==> src/rtl/match_ctrl_pkg.sv <==
// rtl/match_ctrl_pkg.sv - shared types and constants for the pong match sequencer and score renderer
package match_ctrl_pkg;

    // Pre-existing two-state control type, still used elsewhere in the pipeline
    typedef enum logic {ST_IDLE, ST_RUN} state_e;

    typedef enum logic [1:0] {
        GS_WAIT_START = 2'd0,
        GS_SERVE      = 2'd1,
        GS_PLAY       = 2'd2,
        GS_GAME_OVER  = 2'd3
    } game_state_e;

    localparam int MAX_SCORE    = 5;
    localparam int SERVE_FRAMES = 60;
    localparam int M_SCORE_W    = 4;

    // 3x5 glyph font, row 0 at the top, column 0 at the left
    localparam int SCORE_W = 3;
    localparam int SCORE_H = 5;
    localparam int POS_W   = 10;

    typedef logic [0:SCORE_H-1][0:SCORE_W-1] glyph_t;

    typedef struct packed {
        logic [POS_W-1:0] x_pos;
        logic [POS_W-1:0] y_pos;
        glyph_t           score_val;
    } score_t;

    localparam logic [POS_W-1:0] P_SCORE_X = 10'd280;
    localparam logic [POS_W-1:0] P_SCORE_Y = 10'd16;
    localparam logic [POS_W-1:0] E_SCORE_X = 10'd344;
    localparam logic [POS_W-1:0] E_SCORE_Y = 10'd16;

    localparam glyph_t score0 = 15'b111_101_101_101_111;
    localparam glyph_t score1 = 15'b010_110_010_010_111;
    localparam glyph_t score2 = 15'b111_001_111_100_111;
    localparam glyph_t score3 = 15'b111_001_111_001_111;
    localparam glyph_t score4 = 15'b101_101_111_001_001;
    localparam glyph_t score5 = 15'b111_100_111_001_111;
    localparam glyph_t score6 = 15'b111_100_111_101_111;
    localparam glyph_t score7 = 15'b111_001_001_001_001;
    localparam glyph_t score8 = 15'b111_101_111_101_111;
    localparam glyph_t score9 = 15'b111_101_111_001_111;

endpackage

==> src/rtl/match_ctrl_if.sv <==
// rtl/match_ctrl_if.sv - control and score signals between the match sequencer and its surroundings
interface match_ctrl_if;
    import match_ctrl_pkg::*;

    logic        start_i;
    logic        frame_tick_i;
    logic        p_goal_i;
    logic        e_goal_i;
    logic        ball_rst_o;
    logic        ball_hold_o;
    game_state_e state_o;
    logic        game_over_o;
    logic        p_wins_o;
    score_t      p_score_o;
    score_t      e_score_o;

    modport master (
        output start_i, frame_tick_i, p_goal_i, e_goal_i,
        input  ball_rst_o, ball_hold_o, state_o, game_over_o, p_wins_o, p_score_o, e_score_o
    );

    modport slave (
        input  start_i, frame_tick_i, p_goal_i, e_goal_i,
        output ball_rst_o, ball_hold_o, state_o, game_over_o, p_wins_o, p_score_o, e_score_o
    );

endinterface

==> src/rtl/match_ctrl_score_glyph_rom.sv <==
// rtl/match_ctrl_score_glyph_rom.sv - decimal digit to 3x5 glyph lookup
module score_glyph_rom
    import match_ctrl_pkg::*;
(
    input  logic [M_SCORE_W-1:0] digit,
    output glyph_t               glyph
);

    // Digit select; codes above 9 render blank
    always_comb begin
        glyph = '0;
        case (digit)
            4'd0: glyph = score0;
            4'd1: glyph = score1;
            4'd2: glyph = score2;
            4'd3: glyph = score3;
            4'd4: glyph = score4;
            4'd5: glyph = score5;
            4'd6: glyph = score6;
            4'd7: glyph = score7;
            4'd8: glyph = score8;
            4'd9: glyph = score9;
            default: glyph = '0;
        endcase
    end

endmodule

==> src/rtl/match_ctrl.sv <==
// rtl/match_ctrl.sv - pong match sequencer: point counters, serve delay and score records
module match_ctrl
    import match_ctrl_pkg::*;
#(
    parameter int MAX_SCORE_P  = MAX_SCORE,
    parameter int SERVE_FRAMES_P = SERVE_FRAMES,
    parameter int SERVE_CNT_W  = $clog2(SERVE_FRAMES_P + 1)
) (
    input  logic         clk_i,
    input  logic         rst_ni,
    match_ctrl_if.slave  mif
);

    localparam logic [M_SCORE_W-1:0]   MAX_CNT    = M_SCORE_W'(MAX_SCORE_P);
    localparam logic [SERVE_CNT_W-1:0] SERVE_LAST = SERVE_CNT_W'(SERVE_FRAMES_P - 1);

    game_state_e            state_q, state_d;
    logic [M_SCORE_W-1:0]   p_cnt_q, p_cnt_d, e_cnt_q, e_cnt_d;
    logic [SERVE_CNT_W-1:0] serve_cnt_q, serve_cnt_d;
    logic                   p_wins_q, p_wins_d;
    logic                   ball_rst_q, ball_rst_d;
    logic                   start_q;
    logic                   start_pe;
    logic [M_SCORE_W-1:0]   p_inc, e_inc;
    glyph_t                 p_glyph, e_glyph;

    assign start_pe = mif.start_i & ~start_q;
    assign p_inc    = p_cnt_q + 1'b1;
    assign e_inc    = e_cnt_q + 1'b1;

    // All match state; start_q resets high so a button held through reset is not an edge
    always_ff @(posedge clk_i or negedge rst_ni) begin
        if (!rst_ni) begin
            state_q     <= GS_WAIT_START;
            p_cnt_q     <= '0;
            e_cnt_q     <= '0;
            serve_cnt_q <= '0;
            p_wins_q    <= 1'b0;
            ball_rst_q  <= 1'b0;
            start_q     <= 1'b1;
        end else begin
            state_q     <= state_d;
            p_cnt_q     <= p_cnt_d;
            e_cnt_q     <= e_cnt_d;
            serve_cnt_q <= serve_cnt_d;
            p_wins_q    <= p_wins_d;
            ball_rst_q  <= ball_rst_d;
            start_q     <= mif.start_i;
        end
    end

    // Next state, counters and the ball re-centre request
    always_comb begin
        state_d     = state_q;
        p_cnt_d     = p_cnt_q;
        e_cnt_d     = e_cnt_q;
        serve_cnt_d = serve_cnt_q;
        p_wins_d    = p_wins_q;
        ball_rst_d  = 1'b0;
        case (state_q)
            GS_WAIT_START, GS_GAME_OVER: begin
                if (start_pe) begin
                    p_cnt_d    = '0;
                    e_cnt_d    = '0;
                    p_wins_d   = 1'b0;
                    state_d    = GS_SERVE;
                    ball_rst_d = 1'b1;
                end
            end
            GS_SERVE: begin
                if (mif.frame_tick_i) begin
                    if (serve_cnt_q == SERVE_LAST) begin
                        serve_cnt_d = '0;
                        state_d     = GS_PLAY;
                    end else begin
                        serve_cnt_d = serve_cnt_q + 1'b1;
                    end
                end
            end
            GS_PLAY: begin
                // Simultaneous goals replay the point without scoring
                if (mif.p_goal_i && mif.e_goal_i) begin
                    state_d    = GS_SERVE;
                    ball_rst_d = 1'b1;
                end else if (mif.p_goal_i) begin
                    p_cnt_d = p_inc;
                    if (p_inc == MAX_CNT) begin
                        state_d  = GS_GAME_OVER;
                        p_wins_d = 1'b1;
                    end else begin
                        state_d    = GS_SERVE;
                        ball_rst_d = 1'b1;
                    end
                end else if (mif.e_goal_i) begin
                    e_cnt_d = e_inc;
                    if (e_inc == MAX_CNT) begin
                        state_d  = GS_GAME_OVER;
                        p_wins_d = 1'b0;
                    end else begin
                        state_d    = GS_SERVE;
                        ball_rst_d = 1'b1;
                    end
                end
            end
            default: state_d = GS_WAIT_START;
        endcase
    end

    score_glyph_rom u_p_glyph (.digit(p_cnt_q), .glyph(p_glyph));
    score_glyph_rom u_e_glyph (.digit(e_cnt_q), .glyph(e_glyph));

    // State-decoded outputs and the score records for the renderer
    always_comb begin
        mif.ball_hold_o = (state_q != GS_PLAY);
        mif.game_over_o = (state_q == GS_GAME_OVER);
        mif.state_o     = state_q;
        mif.ball_rst_o  = ball_rst_q;
        mif.p_wins_o    = p_wins_q;
        mif.p_score_o   = '{x_pos: P_SCORE_X, y_pos: P_SCORE_Y, score_val: p_glyph};
        mif.e_score_o   = '{x_pos: E_SCORE_X, y_pos: E_SCORE_Y, score_val: e_glyph};
    end

endmodule
==> src/flat_wrapper.sv <==
// flat-port wrapper written by rule: the top's interface ports become plain ports
module match_ctrl_flat import match_ctrl_pkg::*;
#(
    parameter int MAX_SCORE_P  = MAX_SCORE,
    parameter int SERVE_FRAMES_P = SERVE_FRAMES,
    parameter int SERVE_CNT_W  = $clog2(SERVE_FRAMES_P + 1)
)
  (clk_i, rst_ni, mif_start_i, mif_frame_tick_i, mif_p_goal_i, mif_e_goal_i, mif_ball_rst_o, mif_ball_hold_o, mif_state_o, mif_game_over_o, mif_p_wins_o, mif_p_score_o, mif_e_score_o);
  match_ctrl_if mif_i ();
  input  logic clk_i;
  input  logic rst_ni;
  input wire logic [$bits(mif_i.start_i)-1:0] mif_start_i;
  input wire logic [$bits(mif_i.frame_tick_i)-1:0] mif_frame_tick_i;
  input wire logic [$bits(mif_i.p_goal_i)-1:0] mif_p_goal_i;
  input wire logic [$bits(mif_i.e_goal_i)-1:0] mif_e_goal_i;
  output wire logic [$bits(mif_i.ball_rst_o)-1:0] mif_ball_rst_o;
  output wire logic [$bits(mif_i.ball_hold_o)-1:0] mif_ball_hold_o;
  output wire logic [$bits(mif_i.state_o)-1:0] mif_state_o;
  output wire logic [$bits(mif_i.game_over_o)-1:0] mif_game_over_o;
  output wire logic [$bits(mif_i.p_wins_o)-1:0] mif_p_wins_o;
  output wire logic [$bits(mif_i.p_score_o)-1:0] mif_p_score_o;
  output wire logic [$bits(mif_i.e_score_o)-1:0] mif_e_score_o;
  assign mif_i.start_i = mif_start_i;
  assign mif_i.frame_tick_i = mif_frame_tick_i;
  assign mif_i.p_goal_i = mif_p_goal_i;
  assign mif_i.e_goal_i = mif_e_goal_i;
  assign mif_ball_rst_o = mif_i.ball_rst_o;
  assign mif_ball_hold_o = mif_i.ball_hold_o;
  assign mif_state_o = mif_i.state_o;
  assign mif_game_over_o = mif_i.game_over_o;
  assign mif_p_wins_o = mif_i.p_wins_o;
  assign mif_p_score_o = mif_i.p_score_o;
  assign mif_e_score_o = mif_i.e_score_o;
  match_ctrl #(.MAX_SCORE_P(MAX_SCORE_P), .SERVE_FRAMES_P(SERVE_FRAMES_P), .SERVE_CNT_W(SERVE_CNT_W)) u_core (.clk_i(clk_i), .rst_ni(rst_ni), .mif(mif_i));
endmodule
==> config.mk <==
export PLATFORM = ihp-sg13g2
export DESIGN_NAME = match_ctrl_flat
export DESIGN_NICKNAME = d
export VERILOG_FILES = /design/src/rtl/match_ctrl_pkg.sv /design/src/rtl/match_ctrl_if.sv /design/src/rtl/match_ctrl_score_glyph_rom.sv /design/src/rtl/match_ctrl.sv /design/src/flat_wrapper.sv
export SDC_FILE = /design/constraint.sdc
export NUM_CORES = 1
export LEC_CHECK = 0
export BUFFER_PORTS_ARGS = -buffer_cell sg13g2_buf_2
export CAP_MARGIN = 20
export CORE_ASPECT_RATIO = 1.25
export CORE_MARGIN = 22
export CORE_UTILIZATION = 45
export DETAILED_ROUTE_END_ITERATION = 8
export PLACE_DENSITY = 0.86
export SETUP_SLACK_MARGIN = 0.15
export SYNTH_ARGS = -nofsm -noshare
export SYNTH_HDL_FRONTEND = slang
export SYNTH_HIERARCHICAL = 1
export SYNTH_SLANG_ARGS = --single-unit
==> constraint.sdc <==
create_clock -name clk_i -period 1.2 [get_ports clk_i]
set_input_delay 0.06 -clock clk_i [delete_from_list [all_inputs] [get_ports clk_i]]
set_output_delay 0.06 -clock clk_i [all_outputs]
set_load 0.005 [all_outputs]
### Word level (Yosys, flattened, before mapping)

Memory sizes are Yosys's and may differ from the RTL's.
Index checks and enable logic that the tools add are counted.

| word-level totals | value |
|---|---|
| register bits after elaboration | 19 |
| bits in read-only memories | 480 |
| output and inout port bits | 76 |
| word-level logic and storage cells | 73 |
| memories | 2 |

| operators by class | value |
|---|---|
| $add $sub $neg | 3 |
| equality and inequality tests | 18 |
| muxes and demuxes | 32 |
| bitwise logic cells | 2 |
| reduce and logical (&&, ||, !) cells | 9 |

Memory list:

| name | words | bits a word | rd ports | clocked after Yosys merged registers in | write ports | RTL line | text |
|---|---|---|---|---|---|---|---|
| (no name shown) | 16 | 15 | 1 | 0 | 0 | match_ctrl_score_glyph_rom.sv:12 | `case (digit)` |
| (no name shown) | 16 | 15 | 1 | 0 | 0 | match_ctrl_score_glyph_rom.sv:12 |  |

Operators by type and width:

| operator | count |
|---|---|
| two-way mux 4 bit | 6 |
| two-way mux 2 bit | 8 |
| one-hot mux 4 bit (2 select lines) | 2 |
| two-way mux 1 bit | 12 |
| inequality test 2 bit, second input constant | 6 |
| adder 4 x 1 -> 4 bit, second input constant | 2 |
| == test 4 x 3 -> 1 bit, second input constant | 2 |
| AND reduction 4 bit | 2 |
| adder 6 x 1 -> 6 bit, second input constant | 1 |
| == test 6 bit, second input constant | 1 |
| two-way mux 6 bit | 1 |
| inequality test 3 x 2 -> 1 bit, second input constant | 2 |
| one-hot mux 2 bit (3 select lines) | 1 |
| AND reduction 6 bit | 1 |
| AND reduction 5 bit | 1 |
| == test 2 bit, second input constant | 2 |
| inequality test 2 x 1 -> 1 bit, second input constant | 2 |
| inequality test 4 x 3 -> 1 bit, second input constant | 1 |
| one-hot mux 1 bit (2 select lines) | 2 |
| inequality test 3 bit, second input constant | 1 |
| == test 2 x 1 -> 1 bit, second input constant | 1 |
| logical NOT 2 bit | 1 |
| AND reduction 2 bit | 1 |
| nonzero test 2 bit | 1 |
| 4 further kinds | 4 |

### Depth between registers and ports, before layout

Gate-level depths: netlist of the first run.

| logic depth | value |
|---|---|
| depth in word-level cells | 7 |
| mapped depth | 6 |

### Cells and area by module

Netlist of the first run, hierarchy kept.

By module, submodules not included:

| module | instances | cells an instance | area an instance (µm²) | seq. area each (µm²) |
|---|---|---|---|---|
| match_ctrl | 1 | 154 | 2,155.5 | 930.8 |
| score_glyph_rom at u_core.u_e_glyph | 1 | 32 | 306.6 | 0.0 |
| score_glyph_rom at u_core.u_p_glyph | 1 | 30 | 277.6 | 0.0 |

### Worst setup path after synthesis of the first run

OpenSTA, ideal clock, no wires.

| timing | value |
|---|---|
| path type | register to register |
| start point | register u_core.state_q[1] (netlist: u_core/mif.state_o[1]) |
| end point | register u_core.e_cnt_q[3] |
| library setup time | 0.126 ns |
| arrival time | 0.815 ns |
| data required time | 1.074 ns |
| path slack | 0.259 ns |
| stages on the path, launching flop included | 7 |
| period minus slack after synthesis | 0.941 ns |
| cells stage by stage | dfrbpq_1 nor2b_2 inv_4 buf_8 nor4_2 xnor2_1 nor2_1 |

| between the ends | value |
|---|---|
| longest elaborated chain between the ends | 4 |
| elaborated cells between the ends (all ways) | 11 |
| those cells by class | eq/ne: 6; mux: 1; reduce/logical: 4 |

RTL lines:

| item | RTL line | text |
|---|---|---|
| from (decl) | match_ctrl.sv:17 | `game_state_e state_q, state_d;` |
| from (signal assigned) | match_ctrl.sv:42 | `state_q <= state_d;` |
| == test 2 bit or logical NOT 2 bit (tied branches) | match_ctrl.sv:60 | `case (state_q)` |
| OR reduction 2 bit | match_ctrl.sv:60 |  |
| inequality test 2 x 1 -> 1 bit (no source line) or nonzero test 2 bit (tied branches) | - |  |
| AND reduction 5 bit (no source line) | - |  |
| to (signal assigned) | match_ctrl.sv:44 | `e_cnt_q <= e_cnt_d;` |
| to (decl) | match_ctrl.sv:18 | `logic [M_SCORE_W-1:0] p_cnt_q, p_cnt_d, e_cnt_q, e_cnt_d;` |

Parallel ways exist; a longest one is shown, timed or not.
A chain may end at the register's enable or synchronous reset.

### Final worst setup path of the first run

| timing | value |
|---|---|
| start point | register u_core.e_cnt_q[3] |
| end point | output mif_e_score_o[9] |

| between the ends | value |
|---|---|
| longest elaborated chain between the ends | 1 |

RTL lines:

| item | RTL line | text |
|---|---|---|
| memory (16 x 15 bit) | - |  |
| to (decl) | flat_wrapper.sv:22 | `output wire logic [$bits(mif_i.e_score_o)-1:0] mif_e_score_o;` |

Every way passes these cells.

==> metrics.cfg, run 1 <==
[sta]
worst_pin_slew_ns = 0.2627
rsz0062_at_grt = true
setup_viol = 0
final.period_utilization = 0.8348
drv_fanout = 0
hold_viol_final = 0
skew_ns = 0.005186
max_freq_mhz = 998.2
timing.slew.headroom = 0.8952
tns_ns = 0
whs_ns = 0.06655
min_period_ns = 1.002
maxSlewViolCount = 0
setup_ws_ns = 0.1982

[route]
drc_errors = 0
routed_wirelength_mm = 6.443
first_pass_iters = 4
drtAntennaViolNets = 0
drt_iter0_drc = 104
wire_per_inst_um = 23.51
viasPerCell = 5.263
vias = 1442

[die]
io_pins = 82
core_area_sq_mm = 0.005788
num_rows = 22
die_h_um = 131.2
dieArea_sq_mm = 0.01493
start_util = 0.4734
fp.dieW_um = 113.8
tapCellCount = 0

[power_and_ir_drop]
p_leak_nw = 169.3
swShare = 0.2758
irDropWorstVdd_uv = 5570
p_total_mw = 2.116
p_switching_mw = 0.5836
p_int_mw = 1.532
clock_power_share = 0.139
seqPwrFrac = 0.548
power_density_mw_per_mm2 = 641.8
comb_power_share = 0.313

[cells_and_area]
drive_gt1_frac = 0.2737
final_common_cell = buf_2
nets = 281
layout_common_cells = buf_2 (46), tielo (31), nor2_1 (17)
synthToLayoutAreaGrowth_pct = 20.33
fin_area_sq_mm = 0.003297
antenna_cells = 0

[critical_path]
ff2ff_path_depth = 5
crit-reg2reg-launch = u_core/e_cnt_q[2]
startpoint = u_core/e_cnt_q[3]
endpoint = mif_e_score_o[9]
cp-end-kind = output pin
crit_arrival_ns = 0.94
required_ns = 1.14
path_max_fanout = 8
critPathLaunchType = flop
rr_endpoint = u_core/mif.state_o[1]
rrSetupSlack_ns = 0.21
crit_type = reg -> out

[job]
cap_violations = 0

[grt]
overflow = 0
grt_first_pass_wirelength_mm = 9.324
globalRouteTotalUtil = 0.05749
antenna_found_initial = 0
grt_pass1_vias = 1406
grt_max_degree = 9

[cts]
clk_path_buf_depth = 2
htree_levels = 2
cts-buffers-inserted = 5
numClockSinks = 19
clk_latency_ns = 0.19
cts_root_buf = buf_4
cts_tree = built
clk_pin_slew_ns = 0.04

[min_path]
hp-class = in -> async

[logic_synthesis]
avgSynthCellArea_sq_um = 12.68
ys.warnings.count = 6
synth-seq-cells = 19
synth_area_sq_mm = 0.002740
synthCells = 216
ys_seq_area_frac = 0.3397
yosysUniqueCellTypes = 33
synth_ff_type = dfrbpq_1

[placed_design]
placed_cell_area_sq_mm = 0.003043
post-place-ws_ns = 0.1033
portBuffers = 41
dp_hpwl_mm = 5.104
routabilityCongestion = 0.5417

[run_status]
status = finished, final reports clean

-- critical path, cell delays in order, from the launching register on --
cell	delay (ns)
dfrbpq_2	0.23
buf_2	0.13
nand2b_2	0.12
nor2_1	0.05
a221oi_1	0.11
buf_2	0.12
-- Yosys cell counts (2+ instances only) --
master	count	area, sq um
buf_8	2	47.17
a221oi_1	5	72.58
or2_1	3	27.22
nand2b_1	10	90.72
a21oi_1	12	108.9
nand2_1	12	87.09
nor4_1	3	32.66
o21ai_1	16	145.2
nor4_2	2	43.55
and2_1	4	36.29
buf_4	3	43.55
inv_1	11	59.88
nor3_2	2	32.66
or4_1	2	29.03
buf_1	48	348.4
dfrbpq_1	19	930.8
nor2b_1	4	36.29
nor3_1	12	108.9
nor2b_2	2	25.40
nor2_1	17	123.4
nor2_2	2	21.77
xnor2_1	7	101.6
nand3_1	8	72.58
-- through the flow --
| step | util | cells |
|---|---|---|
| 2_1_floorplan | - | 254 |
| 3_3_place_gp | 0.5257 | 255 |
| 3_5_place_dp | 0.5257 | 255 |
| 4_1_cts | 0.5483 | 264 |
| 5_1_grt | 0.5696 | 274 |
| 6_report | 0.5696 | 274 |
-- sequential cells by signal, indices dropped and copies added, names as in the netlist --
signal and cells:
u_core/serve_cnt_q 6, u_core/mif.state_o 2, u_core/start_q 1, u_core/p_cnt_q 4
u_core/mif.ball_rst_o 1, u_core/e_cnt_q 4, u_core/mif.p_wins_o 1
-- power by group through the flow --
stage               clock, mW  sequential (mW)  combinational (mW)
floorplan                   0             1.15               0.373
global placement            0             1.15               0.597
detailed placement          0             1.16               0.608
CTS                     0.300             1.15               0.625
global route            0.328             1.17               0.740
finish                  0.295             1.16               0.662
-- cell type report --
cell class / instances / area [sq um]
sequential: 19 / 941.7
tie: 40 / 290.3
clock buffer: 5 / 72.58
inverter: 12 / 70.76
fill: 340 / 2491
timing repair buffer: 67 / 616.9
multi-input combinational: 130 / 1299
clock inverter: 1 / 5.443
-- what timing repair did --
| item | 4_1_cts | 5_1_grt |
|---|---|---|
| endpoints found under the setup margin | 19 | 24 |
| gates cloned | 0 | 0 |
| hold buffers | 1 | 0 |
| pin swaps | 2 | 5 |
| hold endpoints to repair | 1 | 0 |
| setup buffers | 2 | 10 |
| gates resized for setup | 10 | 14 |
-- logic make-up after synthesis --
family                 Yosys count  synth area share
other                            2          0.005298
XOR/XNOR                         7           0.03709
AO/OA/AOI/OAI                   35            0.1278
AND/OR/NAND/NOR                 87            0.2974
buffers and inverters           65            0.1861
flip-flops                      19            0.3397
multiplexers                     1          0.006623
-- per-layer routing --
metal	up-vias	wire [um]	global-route usage
Metal5	-	0	0
Metal4	0	180	0
Metal3	41	2832	0.08853
Metal2	630	3430	0.1478
Metal1	771	-	-
-- worst min-delay path by stage --
stage / endpoint / slack, ns / start
floorplan: u_core/start_q / 0.11 / mif_start_i
global placement: u_core/start_q / 0.19 / mif_start_i
detailed placement: u_core/start_q / 0.19 / mif_start_i
CTS: u_core/mif.state_o[0] / 0.07 / rst_ni
global route: u_core/mif.state_o[0] / 0.06 / rst_ni
finish: u_core/mif.state_o[1] / 0.07 / rst_ni
Note: power is estimated with default switching activity, not from simulation.
==> run 2, diff against run 1 <==
==> constraint.sdc (replaced) <==
create_clock -name clk_i -period 1 [get_ports clk_i]
set_input_delay 0.05 -clock clk_i [delete_from_list [all_inputs] [get_ports clk_i]]
set_output_delay 0.05 -clock clk_i [all_outputs]
set_load 0.005 [all_outputs]
==> metrics.cfg, run 2 (synthesis results as in run 1) <==
[route]
vias = 1731  ; was 1442
wire_per_inst_um = 26.06  ; was 23.51 um
drt_iter0_drc = 136  ; was 104
drtAntennaViolNets = 0  ; unchanged
drc_errors = 0  ; unchanged
routed_wirelength_mm = 8.235  ; was 6.443 mm
viasPerCell = 5.478  ; was 5.263
first_pass_iters = 4  ; unchanged

[cts]
htree_levels = 2  ; unchanged
clk_path_buf_depth = 2  ; unchanged
cts_tree = built  ; unchanged
cts_root_buf = buf_4  ; unchanged
numClockSinks = 19  ; unchanged
clk_latency_ns = 0.19  ; about the same
clk_pin_slew_ns = 0.04  ; about the same
cts-buffers-inserted = 5  ; unchanged

[grt]
antenna_found_initial = 0  ; unchanged
grt_first_pass_wirelength_mm = 10.65  ; was 9.324 mm
grt_max_degree = 9  ; unchanged
overflow = 0  ; unchanged
globalRouteTotalUtil = 0.06594  ; was 0.05749
grt_pass1_vias = 1563  ; was 1406

[critical_path]
required_ns = 0.95  ; was 1.14 ns
crit-reg2reg-launch = u_core/p_cnt_q[2]  ; was u_core/e_cnt_q[2]
crit_type = reg -> out  ; unchanged
path_max_fanout = 7  ; was 8
cp_slowest_stage_delay_ns = 0.20  ; was 0.23 ns
rr_endpoint = u_core/mif.ball_rst_o  ; was u_core/mif.state_o[1]
endpoint = mif_e_score_o[3]  ; was mif_e_score_o[9]
path_buf_inv = 2  ; unchanged
cp-end-kind = output pin  ; unchanged
cp_slowest_cell = dfrbpq_2  ; unchanged
crit_arrival_ns = 0.94  ; about the same
ff2ff_path_depth = 5  ; unchanged
crit_family = simple AND/OR/NAND/NOR gates  ; was buffers and inverters
rrSetupSlack_ns = 0.02  ; was 0.21 ns
startpoint = u_core/e_cnt_q[2]  ; was u_core/e_cnt_q[3]
cp_cell_sequence = buf_8, or2_2, nand2b_1, o21ai_1, buf_2  ; was buf_2, nand2b_2, nor2_1, a221oi_1, buf_2
critPathLaunchType = flop  ; unchanged
crit_cells = 5  ; unchanged

[die]
fp.dieW_um = 113.8  ; unchanged
start_util = 0.4734  ; unchanged
io_pins = 82  ; unchanged
dieArea_sq_mm = 0.01493  ; unchanged
num_rows = 22  ; unchanged
core_area_sq_mm = 0.005788  ; unchanged
tapCellCount = 0  ; unchanged
die_h_um = 131.2  ; unchanged

[placed_design]
placed_cell_area_sq_mm = 0.003121  ; was 0.003043 sq mm
post-place-ws_ns = 0.02785  ; was 0.1033 ns
portBuffers = 41  ; unchanged
dpl.cell_count = 264  ; was 255
routabilityCongestion = 0.5534  ; was 0.5417
dp_hpwl_mm = 5.148  ; was 5.104 mm

[run_status]
status = finished, final reports clean  ; unchanged

[sta]
tns_ns = 0  ; unchanged
worst_pin_slew_ns = 0.2362  ; was 0.2627 ns
drv_fanout = 0  ; unchanged
hold_viol_final = 0  ; unchanged
skew_ns = 0.001698  ; was 0.005186 ns
setup_ws_ns = 0.009150  ; was 0.1982 ns
whs_ns = 0.05871  ; was 0.06655 ns
min_period_ns = 0.9909
max_freq_mhz = 1009
setup_viol = 0  ; unchanged
final.period_utilization = 0.9909
timing.slew.headroom = 0.9058  ; was 0.8952
rsz0062_at_grt = true  ; unchanged
maxSlewViolCount = 0  ; unchanged

[cells_and_area]
final_common_cell = buf_2  ; unchanged
drive_gt1_frac = 0.4367  ; was 0.2737
antenna_cells = 0  ; unchanged
utilization = 0.7260  ; was 0.5696
largest_reg_flops = 6  ; unchanged
top_register = u_core/serve_cnt_q  ; unchanged
layout_common_cells = buf_2 (51), buf_1 (34), tielo (31)  ; was buf_2 (46), tielo (31), nor2_1 (17)
synthToLayoutAreaGrowth_pct = 53.38  ; was 20.33%
largestRegisters = u_core/serve_cnt_q: 6 flops, u_core/e_cnt_q: 4 flops, u_core/p_cnt_q: 4 flops  ; unchanged
layout.cells.non_filler = 316  ; was 274
nets = 321  ; was 281
fin_area_sq_mm = 0.004202  ; was 0.003297 sq mm

[power_and_ir_drop]
irDropWorstVdd_uv = 5360  ; was 5570 uV
p_leak_nw = 142.1  ; was 169.3 nW
power_density_mw_per_mm2 = 686.9  ; was 641.8 mW/mm^2
p_total_mw = 2.886  ; was 2.116 mW

[job]
cap_violations = 0  ; unchanged

[min_path]
hp-class = in -> reg  ; was in -> async

[run 2: cell types whose count changed in the layout (fill, tap and decap cells not counted), moves of 7 or more]
cell	change
a21oi_2	+7
nor3_1	-7
a21oi_1	-7
buf_1	+18
buf_8	+16
nor3_2	+7
[run 2: layout make-up]
type / instances / area [sq um]
fillers: 246 / 1586
multi-input cells: 130 / 1473
repair buffers: 107 / 1323
flip-flops and latches: 19 / 952.6
tie cells: 40 / 290.3
clock buffers: 7 / 87.09
inverters: 12 / 70.76
clock inverters: 1 / 5.443
[run 2: where the power goes]
part | switching, mW | internal (mW)
Sequential | 0.102 | 1.27
Combinational | 0.547 | 0.580
Clock | 0.177 | 0.209
Total | 0.826 | 2.06
[run 2: how the worst min path moves through the flow]
stage                          start                    end  slack (ns)  depth (start not counted)
floorplan                mif_start_i         u_core/start_q        0.10                          1
global placement         mif_start_i         u_core/start_q        0.18                          2
detailed placement       mif_start_i         u_core/start_q        0.18                          2
CTS                 mif_frame_tick_i  u_core/serve_cnt_q[0]        0.05                          3
global route                  rst_ni  u_core/mif.state_o[1]        0.06                          1
finish              mif_frame_tick_i  u_core/serve_cnt_q[0]        0.06                          3
[run 2: metal layers]
metal | part of all wire | up-vias | routed length (um) | track usage
Metal5 | 0 | - | 0 | 0
Metal4 | 0.051 | 0 | 417 | 0
Metal3 | 0.42 | 73 | 3440 | 0.1036
Metal2 | 0.53 | 801 | 4377 | 0.1669
Metal1 | - | 857 | - | -
[run 2: worst reg2reg max path: stages, from the launching register on]
cell and delay (ns):
dfrbpq_2 0.20, inv_1 0.07, or4_1 0.22, a221oi_1 0.22
buf_1 0.13, inv_1 0.03
[run 2: what timing repair did]
action,CTS,global route
gates resized for setup,60,40
hold endpoints to repair,1,0
setup buffers,32,11
endpoints found under the setup margin,44,48
hold buffers,1,0
pin swaps,18,25
==> run 3, diff against run 2 <==
--- a/config.mk
+++ b/config.mk
@@ -10,6 +10,7 @@
 export CORE_ASPECT_RATIO = 1.25
 export CORE_MARGIN = 22
 export CORE_UTILIZATION = 45
+export CTS_BUF_LIST = sg13g2_buf_4
 export DETAILED_ROUTE_END_ITERATION = 8
 export PLACE_DENSITY = 0.86
 export SETUP_SLACK_MARGIN = 0.15
==> metrics.cfg, run 3 (synthesis results as in run 1) <==
[run_status]
status = finished, violations left  ; was finished, final reports clean
violations = setup timing

[grt]
antenna_found_initial = 0  ; unchanged
grt_max_degree = 9  ; unchanged
overflow = 0  ; unchanged
grt_first_pass_wirelength_mm = 10.80  ; was 10.65 mm
grt_pass1_vias = 1615  ; was 1563
globalRouteTotalUtil = 0.06698  ; was 0.06594

[critical_path]
crit_top_cell = buf_1
path_max_fanout = 2  ; was 7
cp_slowest_cell = or4_1  ; was dfrbpq_2
crit_family = buffers and inverters  ; was simple AND/OR/NAND/NOR gates
cp_slowest_stage_delay_ns = 0.24  ; was 0.20 ns
crit_type = reg -> reg  ; was reg -> out
cp_cell_sequence = buf_1, or4_1, a221oi_1, buf_1, inv_1  ; was buf_8, or2_2, nand2b_1, o21ai_1, buf_2
crit_arrival_ns = 1.11  ; was 0.94 ns
required_ns = 1.08  ; was 0.95 ns
cp-end-kind = flop  ; was output pin
critPathLaunchType = flop  ; unchanged
path_buf_inv = 3  ; was 2

[power_and_ir_drop]
p_total_mw = 2.873  ; was 2.886 mW
irDropWorstVdd_uv = 6572  ; was 5360 uV
power_density_mw_per_mm2 = 679.6  ; was 686.9 mW/mm^2
p_leak_nw = 142.5  ; was 142.1 nW

[route]
drc_errors = 0  ; unchanged
routed_wirelength_mm = 8.398  ; was 8.235 mm
wire_per_inst_um = 26.83  ; was 26.06 um
drtAntennaViolNets = 0  ; unchanged
viasPerCell = 5.553  ; was 5.478
vias = 1738  ; was 1731
first_pass_iters = 4  ; unchanged
drt_iter0_drc = 188  ; was 136

[cells_and_area]
fill_cells = 238  ; was 246
largestRegisters = u_core/serve_cnt_q: 6 flops, u_core/e_cnt_q: 4 flops, u_core/p_cnt_q: 4 flops  ; unchanged
top_register = u_core/serve_cnt_q  ; unchanged
nets = 318  ; was 321
final_common_cell = buf_2  ; unchanged
layout.cells.non_filler = 313  ; was 316
largest_reg_flops = 6  ; unchanged
drive_gt1_frac = 0.4537  ; was 0.4367
fin_area_sq_mm = 0.004228  ; was 0.004202 sq mm
synthToLayoutAreaGrowth_pct = 54.30  ; was 53.38%
layout_common_cells = buf_2 (48), tielo (31), buf_1 (29)  ; was buf_2 (51), buf_1 (34), tielo (31)
antenna_cells = 0  ; unchanged

[sta]
max_freq_mhz = 972.5  ; was 1009 MHz
min_period_ns = 1.028  ; was 0.9909 ns
maxSlewViolCount = 0  ; unchanged
worst_pin_slew_ns = 0.2490  ; was 0.2362 ns
setup_ws_ns = -0.02824  ; was 0.009150 ns
drv_fanout = 0  ; unchanged
final.period_utilization = 1.028  ; was 0.9909
tns_ns = -0.07931  ; was 0 ns
timing.slew.headroom = 0.9007  ; was 0.9058
rsz0062_at_grt = true  ; unchanged
skew_ns = 0.004241  ; was 0.001698 ns
hold_viol_final = 0  ; unchanged
setup_viol = 5  ; was 0

[die]
num_rows = 22  ; unchanged
dieArea_sq_mm = 0.01493  ; unchanged
core_area_sq_mm = 0.005788  ; unchanged
start_util = 0.4734  ; unchanged
tapCellCount = 0  ; unchanged
io_pins = 82  ; unchanged
die_h_um = 131.2  ; unchanged
fp.dieW_um = 113.8  ; unchanged

[job]
cap_violations = 0  ; unchanged

[cts]
clk_pin_slew_ns = 0.04  ; about the same
clk_latency_ns = 0.19  ; about the same
cts-buffers-inserted = 5  ; unchanged
clk_path_buf_depth = 2  ; unchanged
htree_levels = 2  ; unchanged
cts_tree = built  ; unchanged
cts_root_buf = buf_4  ; unchanged
numClockSinks = 19  ; unchanged

[placed_design]
placed_cell_area_sq_mm = 0.003121  ; unchanged
dpl.cell_count = 264  ; unchanged
routabilityCongestion = 0.5534  ; unchanged
portBuffers = 41  ; unchanged
dp_hpwl_mm = 5.148  ; unchanged

[min_path]
hp-class = in -> reg  ; unchanged

## run 3: final timing paths
path                                  startpoint                    end  slack (ns)  depth (start not counted)
max in group asynchronous                 rst_ni      u_core/e_cnt_q[0]        0.62                          2
hold reg to reg            u_core/serve_cnt_q[1]  u_core/serve_cnt_q[1]        0.28                          1
setup reg to reg               u_core/e_cnt_q[0]  u_core/mif.ball_rst_o       -0.03                          5
hold / removal                  mif_frame_tick_i  u_core/serve_cnt_q[0]        0.06                          3
min in group asynchronous                 rst_ni  u_core/mif.state_o[0]        0.07                          1
setup / recovery               u_core/e_cnt_q[0]  u_core/mif.ball_rst_o       -0.03                          5
## run 3: cell type report
cell class                 count  area, sq um  area share
multi-input combinational    130         1477      0.3494
timing repair buffer         104         1344      0.3180
sequential                    19        954.4      0.2258
tie                           40        290.3     0.06867
clock buffer                   5        72.58     0.01717
inverter                      12        72.58     0.01717
clock inverter                 3        16.33    0.003863
## run 3: where the power goes
group | switching, mW | internal, mW | total [mW]
sequential | 0.101 | 1.27 | 1.38
clock | 0.192 | 0.193 | 0.385
combinational | 0.542 | 0.570 | 1.11
total | 0.835 | 2.04 | 2.87
## run 3: layer usage
layer   vias to the layer above  global-route usage  routed length, um
Metal1                      849                   -                  -
Metal2                      801              0.1694               4460
Metal3                       86              0.1053               3445
Metal4                        2                   0                485
Metal5                        -                   0                  7
## run 3: repair_timing
| item | CTS | global route |
|---|---|---|
| cloned | 0 | 0 |
| endpoints found under the hold margin | 1 | 0 |
| pin swaps | 18 | 14 |
| endpoints found under the setup margin | 44 | 48 |
| gates resized for setup | 61 | 46 |
| hold buffers | 1 | 0 |
| setup buffers | 35 | 5 |
## run 3: worst register-to-register path, stage delays in order (launching register included)
cell and delay [ns]:
dfrbpq_2 0.20, buf_1 0.09, or4_1 0.24, a221oi_1 0.23, buf_1 0.13, inv_1 0.03
## run 3: metrics by stage
stage / hold slack (ns) / util / setup WS (ns)
after detailed placement: 0.1798 / 0.5392 / 0.02785
after global routing: 0.05933 / 0.7304 / -0.09045
after floorplan: 0.1008 / - / 0.1015
final: 0.05901 / 0.7304 / -0.02824
after CTS: 0.05318 / 0.6699 / 0.01143
after global placement: 0.1789 / 0.5392 / 0.07132
